File: src/rtl/moore_sd_pkg.sv
// Shared types and helpers for the parametrised Moore sequence detector.
// State encodings, the default pattern and a saturating increment.
package moore_sd_pkg;

    typedef logic [1:0] sd_state_t;

    localparam sd_state_t FILLING = 2'd0;
    localparam sd_state_t ARMED   = 2'd1;
    localparam sd_state_t MATCH   = 2'd2;

    localparam logic [3:0] SD_PAT_1011 = 4'b1011;

    // Returns v+1, holding at max_v once it has been reached.
    function automatic logic [31:0] sat_inc(input logic [31:0] v, input logic [31:0] max_v);
        return (v >= max_v) ? v : v + 32'd1;
    endfunction

endpackage

File: src/rtl/sd_shift_hist.sv
// History shift register and saturating fill counter for the sequence detector.
// Exposes next-state values so the parent can compare before the edge.
module sd_shift_hist #(
    parameter int PAT_W  = 4,
    parameter int FILL_W = $clog2(PAT_W + 1)
) (
    input  logic              clk,
    input  logic              flush,
    input  logic              shift_en,
    input  logic              fill_rst,
    input  logic              in,
    output logic [PAT_W-1:0]  hist_nxt,
    output logic [FILL_W-1:0] fill_nxt
);

    localparam logic [FILL_W-1:0] FULL = FILL_W'(PAT_W);

    logic [PAT_W-1:0]  hist;
    logic [FILL_W-1:0] fill;

    // NOTE: every output of a combinational block gets a value on every path, so no latch is inferred.
    always_comb begin
        hist_nxt = {hist[PAT_W-2:0], in};
        fill_nxt = (fill == FULL) ? FULL : fill + FILL_W'(1);
    end

    // NOTE: sequential state uses non-blocking assignments so all flops update together at the edge.
    always_ff @(posedge clk) begin
        if (flush) begin
            hist <= '0;
            fill <= '0;
        end else if (shift_en) begin
            hist <= hist_nxt;
            fill <= fill_rst ? '0 : fill_nxt;
        end
    end

endmodule

File: src/rtl/moore_seq_detect_n.sv
// Parametrised Moore serial sequence detector with reloadable pattern.
// Define MATCH_COUNT_EN to build the saturating match counter.
module moore_seq_detect_n
    import moore_sd_pkg::*;
#(
    parameter int               PAT_W   = 4,
    parameter logic [PAT_W-1:0] PATTERN = PAT_W'(SD_PAT_1011),
    parameter bit               OVERLAP = 1'b1,
    parameter int               CNT_W   = 8
) (
    input  logic             clk,
    input  logic             clear,
    input  logic             in,
    input  logic             in_valid,
    input  logic             pat_load,
    input  logic [PAT_W-1:0] pat_in,
    output logic             out,
    output logic [CNT_W-1:0] match_count
);

    localparam int                FILL_W = $clog2(PAT_W + 1);
    localparam logic [FILL_W-1:0] FULL   = FILL_W'(PAT_W);

    logic [PAT_W-1:0]  pat_reg;
    logic [PAT_W-1:0]  hist_nxt;
    logic [FILL_W-1:0] fill_nxt;
    logic              accept;
    logic              match_now;
    sd_state_t         state;
    sd_state_t         state_nxt;

    assign accept    = in_valid & ~clear & ~pat_load;
    assign match_now = accept && (fill_nxt == FULL) && (hist_nxt == pat_reg);

    // Without overlap the matching edge restarts the fill count.
    sd_shift_hist #(
        .PAT_W (PAT_W),
        .FILL_W(FILL_W)
    ) u_hist (
        .clk     (clk),
        .flush   (clear | pat_load),
        .shift_en(accept),
        .fill_rst((OVERLAP == 1'b0) && match_now),
        .in      (in),
        .hist_nxt(hist_nxt),
        .fill_nxt(fill_nxt)
    );

    always_ff @(posedge clk) begin
        if (clear) begin
            pat_reg <= PATTERN;
        end else if (pat_load) begin
            pat_reg <= pat_in;
        end
    end

    always_ff @(posedge clk) begin
        if (clear) begin
            state <= FILLING;
        end else begin
            state <= state_nxt;
        end
    end

    always_comb begin
        state_nxt = state;
        if (pat_load) begin
            state_nxt = FILLING;
        end else if (accept) begin
            if (match_now) begin
                state_nxt = MATCH;
            end else if (fill_nxt == FULL) begin
                state_nxt = ARMED;
            end else begin
                state_nxt = FILLING;
            end
        end
    end

    always_comb begin
        out = (state == MATCH);
    end

`ifdef MATCH_COUNT_EN
    localparam logic [31:0] CNT_MAX = (CNT_W >= 32) ? 32'hFFFF_FFFF : (32'd1 << CNT_W) - 32'd1;

    logic [CNT_W-1:0] cnt;

    always_ff @(posedge clk) begin
        if (clear) begin
            cnt <= '0;
        end else if (match_now) begin
            cnt <= CNT_W'(sat_inc(32'(cnt), CNT_MAX));
        end
    end

    assign match_count = cnt;
`else
    assign match_count = '0;
`endif

endmodule

File: config.mk
export PLATFORM = asap7
export DESIGN_NAME = moore_seq_detect_n
export DESIGN_NICKNAME = d
export VERILOG_FILES = /design/src/rtl/moore_sd_pkg.sv /design/src/rtl/sd_shift_hist.sv /design/src/rtl/moore_seq_detect_n.sv
export SDC_FILE = /design/constraint.sdc
export NUM_CORES = 1
export LEC_CHECK = 0
export BUFFER_PORTS_ARGS = -buffer_cell BUFx2_ASAP7_75t_R
export CAP_MARGIN = 0
export CORE_UTILIZATION = 45
export CORNER = WC
export CTS_CLUSTER_DIAMETER = 5
export DETAILED_ROUTE_END_ITERATION = 8
export GPL_ROUTABILITY_DRIVEN = 0
export GPL_TIMING_DRIVEN = 1
export MAX_ROUTING_LAYER = M5
export PLACE_DENSITY_LB_ADDON = 0.1
export REMOVE_ABC_BUFFERS = 1
export SLEW_MARGIN = 20
export SYNTH_ARGS = -nofsm -noshare
export SYNTH_HDL_FRONTEND = slang
export SYNTH_HIERARCHICAL = 1
export SYNTH_MINIMUM_KEEP_SIZE = 0
export SYNTH_SLANG_ARGS = --single-unit
File: constraint.sdc
# times in ps, capacitances in fF
create_clock -name clk -period 340 [get_ports clk]
set_clock_uncertainty 5 [all_clocks]
set_input_delay 34 -clock clk [delete_from_list [all_inputs] [get_ports clk]]
set_output_delay 34 -clock clk [all_outputs]
set_load 1 [all_outputs]
==> results.md <==
* Count of cells along the worst register-to-register path at 5
* Number of global-route vias before repair at between 600 and 700
* Clock sink count at 12
* Part of the Yosys area used for sequential elements at approximately a third
* Deepest level of the CTS H-tree at 1
* Worst hold start: in_valid
* First-iteration detailed-routing DRC count at 3
* Fill cell total of the finished layout at 122
* Number of flip-flops in the largest register at 4
* Internal power at 0.0449 mW
* Number of vias after detailed routing at roughly 600
* Area growth from synthesis to layout at 10.1%
* Number of max-cap violations at 0
* Routed length on M3 at 54 um
* Diodes inserted at 0
* R2r endpoint: state[0]
* Final max-slew violation count at 0
* Hold violation count in the final report at 0
* TritonCTS clock tree: done
* Worst hold path type: input pin to register
* Ratio of cells with drive above 1 in the final layout at roughly two fifths
* M4 Routed Length at 6 um
* Worst setup EP type: register
* Largest net degree at the start of global routing at 10
* Area of placed instances at 11.4 um^2
* Number of storage elements in the synthesis netlist at 12
* Area of the mapped netlist at 10.6 um^2
* Residual DRC at 0
* Warnings from Yosys at 33
* Setup repair after global routing missed its margin: no
* I/O pin cnt at 18
* R2R setup slack at ~30 ps
* Worst path required time at 392 ps
* Clock transition at the registers of the reported paths at 33 ps
* Insertion delay of the later-clocked pin in the worst-skew pair at 60 ps
* First-pass GRT wire length at 260 um
* TritonCTS buffer count at 3
* Launching point of the worst reg2reg path: u_hist/fill[0]
* Buffer depth of the longest clock path at 2
* Die Area at 46.9 um^2
* Total length of routed wires at 142 um
* Top cells by area, synth: DFFHQNx1 33%, BUFx2 8.3%, NAND2x1 6.6%
* Remaining global-route overflow at 0
* Number of unique standard cell types used by synthesis at 27
* Final period util at between 90% and 100%
* Sequential Power Share at a little under three fifths
* Initial core utilization at between 40% and 50%
* Cell count after synthesis at about 90
* Post-route minimum period at 310 ps
* Max IR drop VDD at between 1.5 and 2 mV
* Area of all placed cells without fillers at 11.6 um^2
* Net switching component of the power at 0.0152 mW
* Maximum fanout along the worst path at 5
* Worst hold path endpoint: state[1]
* Critical setup path kind: register to register
* Ratio of total power to cell area at 5170 mW/mm^2
* Result of the run: completed
* Part of the total power dissipated in the clock network at 28.9%
* Critical path arrival at ~360 ps
* Combinational share of power at 13.5%
* Achievable clock frequency at 3220 MHz
* Number of optimization iterations in the first detailed-route pass at 2
* Width of the chip at between 6 and 7 um
* Layout Nets at 106
* Highest signal layer in the routed design: M5
* Average cell area after synthesis at 0.120 um^2
* Total negative slack at 0 ps
* Post-cts resize count at 0
* Tightest Pin Transition at 106 ps
* Height of the die at 6.85 um
* Number of instances on the worst hold path at 3
* Leakage power at 133 nW
* Average wire per cell in the routed design at roughly 1.1 um
* Area share of the leading cell type in the synthesized netlist at 33.1%
* Switching share of power at between 20% and 30%
* Buffer cell driving the clock tree root: BUFx2
* CORE AREA at 22.1 um^2
* Beginning of the critical path: u_hist/fill[0]
* Number of vias per cell at around 4.6
* Hold-fix buffers, CTS at 0
* Post-synth ARST share at 0%
* # rows at 17
* Sort of element at the start of the critical path: register
* Rel. slew slack at 66.9%
* IO buf count at 9
* Cell accounting for the most synthesized area: DFFHQNx1
* Total routing usage reported by global routing at 5.72%
* Ranking of synthesized cells by instance count: 12 x BUFx2, 12 x DFFHQNx1, 8 x INVx1, 8 x NAND2x1
* Predominant post-synthesis flop cell: DFFHQNx1
* Final setup viols at 0
* Number of setup buffers added after CTS at 0
* DP HPWL at 116 um
* Antenna-violating nets left at 0
* M2 layer wirelength in the final routing at approximately 73 um
==> worst max-delay path, stage by stage, from the launching register on <==
cell	delay, ps
DFFHQNx1	107
NOR2x1	37
XNOR2x2	61
NAND2x1	26
NOR3x1	24
AO32x1	46
==> metrics by stage <==
step           std cells  worst slack (ps)  hold slack (ps)  util (%)  power (mW)
2_1_floorplan         81              41.5             37.8         -      0.0415
5_1_grt              129              16.6             6.88      52.7      0.0625
3_5_place_dp         126              26.0             78.1      51.8      0.0439
3_3_place_gp         126              30.4             78.8      51.8      0.0439
4_1_cts              129              27.4             6.72      52.7      0.0606
6_report             129              29.6             8.10      52.7      0.0602
==> power groups by stage <==
stage	Clock, mW	Combinational (mW)	Sequential (mW)
floorplan	0	0.00569	0.0358
global placement	0	0.00805	0.0359
detailed placement	0	0.00805	0.0359
CTS	0.0179	0.00811	0.0346
global route	0.0192	0.00873	0.0346
finish	0.0174	0.00814	0.0346
==> metal layers <==
layer / track usage, % / vias to the layer above
M6: - / 0
M5: 3.15 / 0
M7: - / -
M4: 1.72 / 9
M2: 10.3 / 300
M1: - / 264
M3: 6.81 / 23
==> worst max path at each step <==
stage | endpoint | slack, ps | cells past startpoint
2_1_floorplan | state[1] | 42 | 5
3_3_place_gp | state[0] | 30 | 5
3_5_place_dp | u_hist/fill[1] | 26 | 6
4_1_cts | state[0] | 27 | 5
5_1_grt | state[0] | 17 | 5
6_report | state[0] | 30 | 5
==> final cells by class <==
class | count | area [um^2] | area share [%]
inverters | 11 | 0.539 | 4.64
flip-flops and latches | 12 | 3.50 | 30.1
clock buffers | 3 | 0.219 | 1.88
repair buffers | 11 | 0.802 | 6.89
multi-input cells | 48 | 5.15 | 44.2
tie cells | 10 | 0.437 | 3.76
well taps | 34 | 0.991 | 8.52
==> kinds of logic (layout without fill, tap and decap cells) <==
family | Yosys count | after routing | share of synthesized area (%)
compound gates | 15 | 15 | 15.0
flops | 12 | 12 | 33.1
buf+inv | 27 | 25 | 17.8
simple gates | 27 | 27 | 24.0
xor+xnor | 6 | 6 | 9.66
other cells | 1 | 10 | 0.414
==> cell usage in the layout, fill, tap and decap left out <==
| cell | instances |
|---|---|
| INVx2 | 2 |
| BUFx2 | 14 |
| AND4x2 | 1 |
| INVx1 | 8 |
| AND2x2 | 3 |
| NOR3x1 | 1 |
| AO22x2 | 1 |
| NAND2x1 | 8 |
| TIELOx1 | 10 |
| OA21x2 | 3 |
| OR2x2 | 5 |
| NOR2x1 | 3 |
| AND3x1 | 2 |
| AO21x1 | 5 |
| OR4x1 | 1 |
| AO32x1 | 1 |
| INVx3 | 1 |
| DFFHQNx1 | 12 |
| AND2x4 | 1 |
| OR3x1 | 2 |
| OA211x2 | 4 |
| XNOR2x1 | 4 |
| XNOR2x2 | 1 |
| XOR2x2 | 1 |
| OAI21x1 | 1 |
Power figures use the tool's default switching activity.
